### src/rtl/ula_pkg.sv
// ula_pkg: shared width, opcode encoding and result type for the ula datapath.
package ula_pkg;
   localparam int DATA_WIDTH = 8;
   typedef enum logic [2:0] {
      OP_ADD = 3'b000,
      OP_SUB = 3'b001,
      OP_AND = 3'b010,
      OP_OR  = 3'b011,
      OP_XOR = 3'b100,
      OP_NOT = 3'b101,
      OP_SHL = 3'b110,
      OP_SHR = 3'b111
   } ula_op_e;
   typedef struct packed {
      logic                  carry;
      logic [DATA_WIDTH-1:0] data;
   } ula_res_t;
endpackage

### src/rtl/ula_alu.sv
// ula_alu: combinational opcode decode and arithmetic; result is packed {carry, data}.
module ula_alu
   import ula_pkg::*;
(
   input  logic [2:0]            op_i,
   input  logic [DATA_WIDTH-1:0] a_i,
   input  logic [DATA_WIDTH-1:0] b_i,
   output logic [DATA_WIDTH:0]   res_o
);
   ula_res_t res;
   logic [DATA_WIDTH:0] sum, diff;
   // One extra bit on each operand turns its MSB into carry-out / borrow.
   assign sum  = {1'b0, a_i} + {1'b0, b_i};
   assign diff = {1'b0, a_i} - {1'b0, b_i};
   always_comb begin
      res = '0;
      case (ula_op_e'(op_i))
         OP_ADD: res = ula_res_t'(sum);
         OP_SUB: res = ula_res_t'(diff);
         OP_AND: res.data = a_i & b_i;
         OP_OR:  res.data = a_i | b_i;
         OP_XOR: res.data = a_i ^ b_i;
         OP_NOT: res.data = ~a_i;
         OP_SHL: res = ula_res_t'({a_i, 1'b0});
         OP_SHR: res = ula_res_t'({a_i[0], 1'b0, a_i[DATA_WIDTH-1:1]});
         default: res = '0;
      endcase
   end
   assign res_o = res;
endmodule

### src/rtl/ula_pipe.sv
// ula_pipe: two-stage ALU pipeline (input registers, ALU + output registers) with a
// valid shift register; rst is asynchronous and active-low.
module ula_pipe
   import ula_pkg::*;
#(
   parameter int DATA_WIDTH = ula_pkg::DATA_WIDTH
) (
   input  logic                  clk,
   input  logic                  rst,
   input  logic [2:0]            op_selector,
   input  logic [DATA_WIDTH-1:0] i_data_a,
   input  logic [DATA_WIDTH-1:0] i_data_b,
   output logic                  o_data_valid,
   output logic [DATA_WIDTH-1:0] o_data_result,
   output logic                  o_data_carryout
);
   logic [2:0]            op_q;
   logic [DATA_WIDTH-1:0] a_q, b_q;
   logic [1:0]            vld_q, vld_d;
   logic [DATA_WIDTH:0]   alu_res;
   ula_res_t              res_q, res_d;
   ula_alu u_alu (
      .op_i  (op_q),
      .a_i   (a_q),
      .b_i   (b_q),
      .res_o (alu_res)
   );
   // Outputs stay zero until stage 1 holds a genuinely sampled operation.
   always_comb begin
      vld_d = {vld_q[0], 1'b1};
      res_d = vld_q[0] ? ula_res_t'(alu_res) : '0;
   end
   always_ff @(posedge clk or negedge rst) begin
      if (!rst) begin
         op_q  <= '0;
         a_q   <= '0;
         b_q   <= '0;
         vld_q <= '0;
         res_q <= '0;
      end else begin
         op_q  <= op_selector;
         a_q   <= i_data_a;
         b_q   <= i_data_b;
         vld_q <= vld_d;
         res_q <= res_d;
      end
   end
   assign o_data_valid    = vld_q[1];
   assign o_data_result   = res_q.data;
   assign o_data_carryout = res_q.carry;
endmodule

### config.mk
export PLATFORM = asap7
export DESIGN_NAME = ula_pipe
export DESIGN_NICKNAME = d
export VERILOG_FILES = /design/src/rtl/ula_pkg.sv /design/src/rtl/ula_alu.sv /design/src/rtl/ula_pipe.sv
export SDC_FILE = /design/constraint.sdc
export NUM_CORES = 1
export LEC_CHECK = 0
export BUFFER_PORTS_ARGS = -buffer_cell BUFx4_ASAP7_75t_R
export CAP_MARGIN = 20
export CORE_MARGIN = 1.2
export CORE_UTILIZATION = 25
export CORNER = BC
export CTS_CLUSTER_DIAMETER = 50
export DETAILED_ROUTE_END_ITERATION = 16
export PLACE_DENSITY = 0.47
export SLEW_MARGIN = 5
export SYNTH_ARGS = -nofsm -noshare
export SYNTH_HDL_FRONTEND = slang
export SYNTH_SLANG_ARGS = --single-unit
export TNS_END_PERCENT = 5
### constraint.sdc
# times in ps, capacitances in fF
create_clock -name clk -period 310 [get_ports clk]
set_input_delay 62 -clock clk [delete_from_list [all_inputs] [get_ports clk]]
set_output_delay 62 -clock clk [all_outputs]
set_load 0.5 [all_outputs]
* After elaboration in Yosys (flattened, before gate mapping)
Index checks and enable logic that the tools add are counted.
Widths: inputs -> output; s select.
** Operators by class
- $add $sub $neg :: 2
- Eq/ne operators :: 7
- Multiplexer cells :: 3
- Bitwise operators :: 4
- Reductions and logical operators :: 1
** Operators with widths (count)
- $pmux 8 s8 :: 1
- $eq 3x3->1 const B :: 4
- $add 8x8->9 :: 1
- $mux 9 :: 1
- $sub 8x8->9 :: 1
- $and 8x8->8 :: 1
- $not 8->8 :: 1
- $or 8x8->8 :: 1
- $xor 8x8->8 :: 1
- $eq 3x2->1 const B :: 2
- $pmux 1 s4 :: 1
- $eq 3x1->1 const B :: 1
- $logic_not 3->1 :: 1
** Word-level totals
- Bits in registers :: 30
- Word-level logic and storage cells :: 23

* Depth between registers and ports, before layout
Gate-level depths: netlist of the first run.
- Depth after elaboration :: 3
- Gate-level depth with buffers :: 11

* Cells and area by module
From an unflattened synthesis of the first run, not the netlist that was laid out.
** Second synthesis, totals
- Cells, all modules :: 266
- Area total of the unflattened synthesis :: 34.832 um2
** By module, submodules not included
- ula_alu :: times used 1, cells each 196, area each 20.718 um2, sequential area each 0.000 um2
- ula_pipe :: times used 1, cells each 70, area each 14.113 um2, sequential area each 11.372 um2

* Worst setup path before layout of the first run
OpenSTA, ideal clock, no wires.
- Path type :: register to register
- From :: reg a_q[1]
- To :: reg res_q (netlist bit o_data_result[7])
- Setup time :: 14.7 ps
- Data arrival time :: 235.0 ps
- Data required time :: 295.3 ps
- Setup slack :: 60.3 ps
- Stages on the path, launching flop included :: 11
- Cell sequence :: DFFASRHQNx1 INVx1 FAx1 INVx1 FAx1 MAJx2 OAI21x1 OA21x2 XNOR2x2 OA21x2 OA31x2
** RTL lines
- from (decl) :: line ula_pipe.sv:18 : logic [DATA_WIDTH-1:0] a_q, b_q;
- from (signal assigned) :: line ula_pipe.sv:42 : a_q <= i_data_a;
- to (signal assigned) :: line ula_pipe.sv:45 : res_q <= res_d;
- to (decl) :: line ula_pipe.sv:21 : ula_res_t res_q, res_d;

==> flow_metrics.env, run 1 <==
export IMPL_regArea_um2=11.4
export IMPL_postRouteAntennaNets=0
export IMPL_drc=0
export IMPL_power_density_mw_per_mm2=10100
export IMPL_fin_crit_ps=265
export IMPL_wl_m2_um=278
export IMPL_yosysWarnings=1
export IMPL_drtPass1Iterations=4
export IMPL_ys_seq_area_share_pct=35.0
export IMPL_overflow=0
export IMPL_netlist_area_um2=32.5
export IMPL_p_seq_share_pct=35.0
export IMPL_die_x_um=13.8
export IMPL_grt_usage_pct=4.18
export IMPL_m3_length_um=303
export IMPL_dr_wl_m4_um=49
export IMPL_ioPinCount=31
export IMPL_slew_headroom_pct=68.7
export IMPL_crit_path_end_kind="flip-flop"
export IMPL_cts_resized_gates=0
export IMPL_hold_violations=0
export IMPL_rr_worst_depth=10
export IMPL_cp_arrival_ps=294
export IMPL_intPower_mw=0.268
export IMPL_cts_buffers=5
export IMPL_totalPowerFinal_mw=0.390
export IMPL_syn_to_final_growth_pct=18.4
export IMPL_rows=41
export IMPL_antenna_cells=0
export IMPL_dpl_instance_area_um2=37.5
export IMPL_grt_pass1_vias=2070
export IMPL_drive_gt1_share_pct=43.9
export IMPL_wl_per_cell_um=1.76
export IMPL_avgSynthCellArea_um2=0.139
export IMPL_r2r_start="a_q[1]"
export IMPL_crit_path_max_fanout=5
export IMPL_core_area_um2=126
export IMPL_clkPwrFrac_pct=33.6
export IMPL_portBuffers=30
export IMPL_critical_path_class="reg2reg"
export IMPL_synthArstFlopShare_pct=100
export IMPL_rsz0062_at_grt="no"
export IMPL_crit_end="o_data_result[7]"
export IMPL_synth_distinct_cells=39
export IMPL_fp_dieArea_um2=191
export IMPL_cts_sinks=30
export IMPL_reg2reg_to="o_data_result[7]"
export IMPL_setup_violations=0
export IMPL_grt_pass1_wl_um=1040
export IMPL_drv_cap=0
export IMPL_clk_pin_slew_ps=17
export IMPL_swShare_pct=31.2
export IMPL_cts_root_buffer="BUFx4"
export IMPL_startpoint="a_q[1]"
export IMPL_final_cell_mix="BUFx4 (35), TIEHIx1 (31), DFFASRHQNx1 (30)"
export IMPL_status="finished, final reports clean"
export IMPL_p_leak_nw=20.5
export IMPL_dr_first_iter_drc_count=29
export IMPL_finalCritPeriodShare_pct=85.6
export IMPL_layout_commonest_cell="BUFx4"
export IMPL_vias_per_cell=6.05
export IMPL_place_hpwl_um=501
export IMPL_hold_buffers=0
export IMPL_timing_final_max_slew_violations=0
export IMPL_switching_power_mw=0.122
export IMPL_fmax_ghz=3.77
export IMPL_clockBufferDepth=2
export IMPL_grt_start_max_net_pins=31
export IMPL_cts_tree="built"
export IMPL_required_ps=339
export IMPL_n_fill_cell=606
export IMPL_fin_ws_ps=44.5
export IMPL_ys_ff_latch=30
export IMPL_start_util_pct=25.9
export IMPL_cts_htree_levels=2
export IMPL_multi_input_area_um2=17.7
export IMPL_clock_latency_ps=41
export IMPL_synthFlopType="DFFASRHQNx1"
export IMPL_combPwrFrac_pct=31.4
export IMPL_design_area_um2=38.5
export IMPL_startpoint_type="flip-flop"
export IMPL_routed_wl_um=647
export IMPL_finalSetupTns_ps=0
export IMPL_ff2ff_setup_slack_ps=45
export IMPL_cts_setup_buffers=0
export IMPL_netlist_instances=234
export IMPL_place_gp_congestion=0.567
export IMPL_pre_cts_ws_ps=47.9
export IMPL_die_h_um=13.8
export IMPL_vias=2222
export IMPL_peakVddDrop_mv=1.95
export IMPL_hp_class="in2reg"
export IMPL_layout_nets=308
export IMPL_finClkSkew_ps=2.66
export IMPL_worst_pin_slew_ps=100
## metrics by stage
step | hold slack, ps | utilization, % | std cells
floorplan | 45.1 | - | 264
global placement | 60.8 | 29.9 | 359
detailed placement | 60.3 | 29.9 | 359
CTS | 21.9 | 30.7 | 367
global route | 20.0 | 30.7 | 367
finish | 22.9 | 30.7 | 367
## critical path: stages, from the launching register on
cell and delay, ps:
DFFASRHQNx1 57, INVx1 22, FAx1 28, INVx1 15
FAx1 24, MAJx2 24, OAI21x1 9, OA21x2 18
XNOR2x2 20, OA21x2 15, OA31x2 20
## synth_stat cells (3+ instances only)
cell          n  area, um2
AO32x1        4      0.467
BUFx2         9      0.656
INVx1        29       1.27
AND3x1        3      0.262
NOR2x1        6      0.525
XNOR2x2       7       1.12
MAJx2        15       1.97
OAI21x1       7      0.816
FAx1          3      0.612
NAND2x1      10      0.875
BUFx6f        6      0.875
AND2x2       15       1.31
XNOR2x1       3      0.525
OA211x2       6      0.700
OR3x1         6      0.525
OA21x2       19       1.94
AO221x1       4      0.583
OR2x2         6      0.525
BUFx3         3      0.262
DFFASRHQNx1  30       11.4
AOI21x1       4      0.467
XOR2x2        5      0.802
OR2x4         3      0.350
AO21x1       11      0.962
## worst min-delay path by stage
stage                start               end  slack, ps  depth (start not counted)
2_1_floorplan          rst            a_q[0]         45                          0
3_3_place_gp      vld_q[0]  o_data_result[5]         61                          1
3_5_place_dp      vld_q[0]  o_data_result[5]         60                          1
4_1_cts        i_data_a[3]            a_q[3]         22                          1
5_1_grt        i_data_a[3]            a_q[3]         20                          1
6_report       i_data_a[3]            a_q[3]         23                          1
## power groups by stage
stage | clock, mW | sequential (mW) | combinational [mW]
floorplan | 0 | 0.128 | 0.112
global placement | 0 | 0.140 | 0.123
detailed placement | 0 | 0.140 | 0.123
CTS | 0.135 | 0.137 | 0.123
global route | 0.138 | 0.138 | 0.128
finish | 0.131 | 0.137 | 0.122
## registers in the layout, indices dropped and copies added, names as in the netlist
| signal | flops |
|---|---|
| op_q | 3 |
| b_q | 8 |
| a_q | 8 |
| o_data_carryout | 1 |
| vld_q | 2 |
| o_data_result | 8 |
## cell families (layout without fill, tap and decap cells)
kind of cell | Yosys count | after routing | share of synthesized area, %
compound gates | 67 | 67 | 24.1
simple gates | 52 | 52 | 14.8
buf+inv | 51 | 72 | 10.5
xor+xnor | 15 | 15 | 7.53
flops | 30 | 30 | 35.0
other cells | 1 | 31 | 0.135
fa+ha+maj | 18 | 18 | 7.94
## layer usage
layer / up-vias / GRT usage, % / share of wire (%)
M7: - / 0 / 0
M6: 0 / 0 / 0
M5: 0 / 1.14 / 2.5
M4: 18 / 1.54 / 7.6
M3: 117 / 7.92 / 47
M2: 1240 / 9.90 / 43
M1: 847 / - / -
## layout make-up
class | instances | area share, %
multi-input combinational | 152 | 45.9
sequential | 30 | 29.5
timing repair buffer | 32 | 8.41
tap | 82 | 6.21
inverter | 32 | 3.79
tie | 31 | 3.52
clock buffer | 7 | 2.39
clock inverter | 1 | 0.227
Note: power is estimated with default switching activity, not from simulation.
==> run 2: changes to the inputs <==
==> constraint.sdc (replaced) <==
# times in ps, capacitances in fF
create_clock -name clk -period 324 [get_ports clk]
set_input_delay 64.8 -clock clk [delete_from_list [all_inputs] [get_ports clk]]
set_output_delay 64.8 -clock clk [all_outputs]
set_load 0.5 [all_outputs]
==> flow_metrics.env, run 2 (synthesis gave the netlist of run 1 again) <==
export IMPL_syn_to_final_growth_pct=17.4
export IMPL_clockBufferDepth=2
export IMPL_cp_arrival_ps=290
export IMPL_ff2ff_setup_slack_ps=61
export IMPL_crit_family="adder cells"
export IMPL_path_cells="INVx1 -> FAx1 -> INVx1 -> FAx1 -> MAJx2 -> OAI21x1 -> OA21x2 -> XNOR2x2 -> OA21x2 -> OA31x2"
export IMPL_fin_ws_ps=61.4
export IMPL_place_hpwl_um=530
export IMPL_clock_latency_ps=41
export IMPL_grt_pass1_vias=2151
export IMPL_timing_final_max_slew_violations=0
export IMPL_use_m2_pct=10.0
export IMPL_slowest_delay_ps=56
export IMPL_m3_length_um=313
export IMPL_wl_m2_um=271
export IMPL_hold_buffers=0
export IMPL_place_gp_congestion=0.567
export IMPL_intPower_mw=0.235
export IMPL_reg2reg_to="o_data_result[7]"
export IMPL_dr_first_iter_drc_count=44
export IMPL_ioPinCount=31
export IMPL_rows=41
export IMPL_setup_violations=0
export IMPL_layout_commonest_cell="BUFx4"
export IMPL_startpoint_type="flip-flop"
export IMPL_wl_per_cell_um=1.82
export IMPL_cp_depth=10
export IMPL_grt_usage_pct=4.50
export IMPL_p_leak_nw=20.2
export IMPL_drc=0
export IMPL_drive_gt1_share_pct=43.5
export IMPL_cts_tree="built"
export IMPL_crit_path_max_fanout=5
export IMPL_finalCritPeriodShare_pct=81.1
export IMPL_start_util_pct=25.9
export IMPL_hold_violations=0
export IMPL_finClkSkew_ps=2.37
export IMPL_cts_setup_buffers=0
export IMPL_die_x_um=13.8
export IMPL_combPwrFrac_pct=34.0
export IMPL_r2r_start="a_q[1]"
export IMPL_grt_start_max_net_pins=31
export IMPL_cts_root_buffer="BUFx4"
export IMPL_slew_headroom_pct=68.2
export IMPL_clkPwrFrac_pct=28.0
export IMPL_antenna_cells=0
export IMPL_critical_path_class="reg2reg"
export IMPL_startpoint="a_q[1]"
export IMPL_crit_buf_inv=2
export IMPL_final_cell_mix="BUFx4 (35), TIEHIx1 (31), DFFASRHQNx1 (30)"
export IMPL_drtPass1Iterations=4
export IMPL_overflow=0
export IMPL_required_ps=352
export IMPL_fmax_ghz=3.81
export IMPL_clk_pin_slew_ps=15
export IMPL_p_seq_share_pct=38.0
export IMPL_cts_sinks=30
export IMPL_vias=2204
export IMPL_cts_htree_levels=2
export IMPL_postRouteAntennaNets=0
export IMPL_layout_nets=308
export IMPL_finalSetupTns_ps=0
export IMPL_top_usage_layer="M2"
export IMPL_vias_per_cell=6.04
export IMPL_crit_slowest_cell="DFFASRHQNx1"
export IMPL_drv_cap=0
export IMPL_cts_buffers=5
export IMPL_m3_usage_pct=8.59
export IMPL_worst_pin_slew_ps=102
export IMPL_cts_resized_gates=0
export IMPL_rr_worst_depth=10
export IMPL_fp_dieArea_um2=191
export IMPL_grt_pass1_wl_um=1100
export IMPL_routed_wl_um=666
export IMPL_dr_wl_m4_um=59
export IMPL_die_h_um=13.8
export IMPL_swShare_pct=31.9
export IMPL_switching_power_mw=0.110
export IMPL_rsz0062_at_grt="no"
export IMPL_crit_end="o_data_result[7]"
export IMPL_status="finished, final reports clean"
export IMPL_grtUsagem4_pct=1.93
export IMPL_fin_crit_ps=263
export IMPL_totalPowerFinal_mw=0.345
export IMPL_portBuffers=30
export IMPL_core_area_um2=126
export IMPL_peakVddDrop_mv=1.51
export IMPL_power_density_mw_per_mm2=9030
export IMPL_pre_cts_ws_ps=62.5
export IMPL_crit_path_end_kind="flip-flop"
export IMPL_hp_class="in2reg"
-- run 2: layout make-up --
type	count	area (um2)
Inverter	32	1.46
Tap cell	82	2.39
Clock buffer	6	0.685
Tie cell	31	1.36
Multi-Input combinational cell	152	17.7
Fill cell	634	87.4
Timing Repair Buffer	32	3.24
Sequential cell	30	11.4
-- run 2: worst min-delay path by stage --
stage           startpoint               end  slack, ps  cells after the start
4_1_cts        i_data_a[3]            a_q[3]         26                      1
3_3_place_gp      vld_q[0]  o_data_result[5]         61                      1
2_1_floorplan          rst            a_q[0]         48                      0
6_report       i_data_a[3]            a_q[3]         26                      1
5_1_grt        i_data_b[3]            b_q[3]         23                      1
3_5_place_dp      vld_q[0]  o_data_result[5]         61                      1
-- run 2: power groups by stage --
stage               sequential, mW  combinational (mW)  clock (mW)
global route                 0.132               0.123       0.105
detailed placement           0.134               0.118           0
CTS                          0.131               0.118      0.0999
floorplan                    0.122               0.107           0
finish                       0.131               0.117      0.0964
global placement             0.134               0.118           0
-- run 2: routing by layer --
metal	vias up	part of all wire [%]
M1	843	-
M2	1207	41
M3	128	47
M4	24	8.9
M5	2	3.2
M6	0	0
M7	-	0
-- run 2: metrics by stage --
| step | hold slack, ps | util (%) | area (um2) | instances |
|---|---|---|---|---|
| 3_5_place_dp | 61.1 | 29.9 | 37.5 | 359 |
| 3_3_place_gp | 60.7 | 29.9 | 37.5 | 359 |
| 2_1_floorplan | 47.9 | - | 33.8 | 264 |
| 4_1_cts | 25.9 | 30.4 | 38.2 | 365 |
| 6_report | 26.3 | 30.4 | 38.2 | 365 |
| 5_1_grt | 23.2 | 30.4 | 38.2 | 365 |
==> run 3: changes to the inputs <==
--- a/config.mk
+++ b/config.mk
@@ -5,6 +5,7 @@
 export SDC_FILE = /design/constraint.sdc
 export NUM_CORES = 1
 export LEC_CHECK = 0
+export ABC_AREA = 1
 export BUFFER_PORTS_ARGS = -buffer_cell BUFx4_ASAP7_75t_R
 export CAP_MARGIN = 20
 export CORE_MARGIN = 1.2
@@ -12,7 +13,7 @@
 export CORNER = BC
 export CTS_CLUSTER_DIAMETER = 50
 export DETAILED_ROUTE_END_ITERATION = 16
-export PLACE_DENSITY = 0.47
+export PLACE_DENSITY = 0.48
 export SLEW_MARGIN = 5
 export SYNTH_ARGS = -nofsm -noshare
 export SYNTH_HDL_FRONTEND = slang
==> constraint.sdc (replaced) <==
# times in ps, capacitances in fF
create_clock -name clk -period 230 [get_ports clk]
set_input_delay 46 -clock clk [delete_from_list [all_inputs] [get_ports clk]]
set_output_delay 46 -clock clk [all_outputs]
set_load 0.5 [all_outputs]
==> flow_metrics.env, run 3 <==
export IMPL_min_from="i_data_a[7]"
export IMPL_ioPinCount=31
export IMPL_ys_seq_area_share_pct=33.2
export IMPL_drive_gt1_share_pct=25.3
export IMPL_slew_headroom_pct=80.6
export IMPL_cp_arrival_ps=247
export IMPL_grt_pass1_wl_um=1160
export IMPL_cts_resized_gates=0
export IMPL_synthFlopType="DFFASRHQNx1"
export IMPL_ys_ff_latch=30
export IMPL_power_density_mw_per_mm2=12000
export IMPL_portBuffers=30
export IMPL_cts_root_buffer="BUFx4"
export IMPL_layout_commonest_cell="INVx1"
export IMPL_grt_usage_pct=4.73
export IMPL_finalCritPeriodShare_pct=95.2
export IMPL_clk_pin_slew_ps=15
export IMPL_peakVddDrop_mv=2.93
export IMPL_r2r_start="a_q[0]"
export IMPL_postRouteAntennaNets=0
export IMPL_yosysTopAreaCellShare_pct=33.2
export IMPL_dr_first_iter_drc_count=22
export IMPL_place_hpwl_um=583
export IMPL_drv_cap=0
export IMPL_hp_class="in2reg"
export IMPL_netlist_top_cells_area="DFFASRHQNx1 (33%), AOI21x1 (7.8%), NAND2x1 (7.7%), NOR2x1 (6.9%), OAI21x1 (5.8%)"
export IMPL_routed_wl_um=712
export IMPL_place_gp_congestion=0.566
export IMPL_drtPass1Iterations=2
export IMPL_drc=0
export IMPL_finClkSkew_ps=1.54
export IMPL_rr_worst_depth=10
export IMPL_cts_tree="built"
export IMPL_yosysWarnings=1
export IMPL_cts_sinks=30
export IMPL_wl_per_cell_um=1.73
export IMPL_synthArstFlopShare_pct=100
export IMPL_final_cell_mix="INVx1 (38), BUFx4 (35), TIEHIx1 (31)"
export IMPL_fp_dieArea_um2=199
export IMPL_cts_setup_buffers=0
export IMPL_whs_path_depth=1
export IMPL_avgSynthCellArea_um2=0.132
export IMPL_netlist_area_um2=34.3
export IMPL_fin_crit_ps=219
export IMPL_rows=42
export IMPL_status="finished, final reports clean"
export IMPL_die_x_um=14.1
export IMPL_post_synth_top_count_cell="INVx1"
export IMPL_layout_nets=352
export IMPL_netlist_instances=259
export IMPL_worst_pin_slew_ps=62.0
export IMPL_reg2reg_to="o_data_result[7]"
export IMPL_crit_path_max_fanout=3
export IMPL_min_to="a_q[7]"
export IMPL_start_util_pct=25.9
export IMPL_design_area_um2=41.6
export IMPL_clockBufferDepth=2
export IMPL_setup_violations=0
export IMPL_p_leak_nw=20.8
export IMPL_overflow=0
export IMPL_core_area_um2=132
export IMPL_die_h_um=14.1
export IMPL_startpoint_type="flip-flop"
export IMPL_cts_buffers=5
export IMPL_ff2ff_setup_slack_ps=11
export IMPL_grt_pass1_vias=2198
export IMPL_finalSetupTns_ps=0
export IMPL_dpl_instance_area_um2=40.8
export IMPL_antenna_cells=0
export IMPL_synth_common_cells="INVx1 (38), DFFASRHQNx1 (30), NAND2x1 (30)"
export IMPL_vias_per_cell=5.66
export IMPL_required_ps=258
export IMPL_critical_path_class="reg2reg"
export IMPL_fmax_ghz=4.57
export IMPL_cts_htree_levels=2
export IMPL_yosys_area_top_type="DFFASRHQNx1"
export IMPL_timing_final_max_slew_violations=0
export IMPL_clock_latency_ps=41
export IMPL_syn_to_final_growth_pct=21.4
export IMPL_vias=2330
export IMPL_rsz0062_at_grt="no"
export IMPL_hold_buffers=0
export IMPL_grt_start_max_net_pins=31
export IMPL_hold_violations=0
export IMPL_crit_path_end_kind="flip-flop"
export IMPL_synth_distinct_cells=39
-- run 3: worst max-delay path by stage --
stage                     slack [ps]                to  startpoint  cells past startpoint
after floorplan                    2  o_data_result[7]      a_q[1]                     10
after global placement            15  o_data_result[7]      a_q[0]                     10
after detailed placement          12  o_data_result[7]      a_q[0]                     10
after CTS                         10  o_data_result[7]      a_q[0]                     10
after global routing               2  o_data_result[7]      a_q[0]                     10
final                             11  o_data_result[7]      a_q[0]                     10
-- run 3: worst max-delay path: stages, from the launching register on --
cell	delay, ps
DFFASRHQNx1	50
NOR2x1	16
FAx1	21
INVx1	13
FAx1	27
AOI21x1	15
OAI21x1	19
OAI21x1	13
OAI21x1	12
OAI21x1	11
NOR2x2	8
-- run 3: routing by layer --
metal  track usage, %  up-vias  wire (um)
M6                  0        0          0
M1                  -      931          -
M3               8.96       93        336
M2               11.2     1288        304
M7                  0        -          0
M4               1.31       18         44
M5               1.66        0         26
-- run 3: per-stage QoR --
step | hold WS (ps) | util [%] | instances | total power, mW | worst slack [ps]
floorplan | 29.1 | - | 289 | 0.320 | 1.63
global placement | 52.3 | 30.9 | 405 | 0.360 | 15.3
detailed placement | 52.3 | 30.9 | 405 | 0.360 | 12.2
CTS | 5.98 | 31.4 | 412 | 0.506 | 9.51
global route | 4.31 | 31.4 | 412 | 0.521 | 1.56
finish | 8.05 | 31.4 | 412 | 0.498 | 11.0
-- run 3: cell families (layout without fill, tap and decap cells) --
group,Yosys count,count (layout),synth area share (%)
AND/OR/NAND/NOR,79,79,22.3
adder cells (fa/ha/maj),3,3,1.79
flip-flops,30,30,33.2
buffers and inverters,59,98,10.7
XOR/XNOR,10,10,4.81
other,1,31,0.128
AO/OA/AOI/OAI,77,77,27.1
-- run 3: final cells by class --
| cell class | count | area [um2] |
|---|---|---|
| fillers | 637 | 90.7 |
| well taps | 84 | 2.45 |
| multi-input cells | 169 | 19.2 |
| flip-flops and latches | 30 | 11.4 |
| tie cells | 31 | 1.36 |
| repair buffers | 43 | 4.20 |
| clock buffers | 6 | 0.685 |
| inverters | 48 | 2.27 |
| clock inverters | 1 | 0.0729 |
-- run 3: report_power, final --
group	total [mW]	switching, mW	leakage [nW]	internal [mW]
Combinational	0.178	0.102	16.7	0.0757
Sequential	0.178	0.0146	3.48	0.163
Clock	0.142	0.0685	0.582	0.0736
Total	0.498	0.185	20.8	0.313
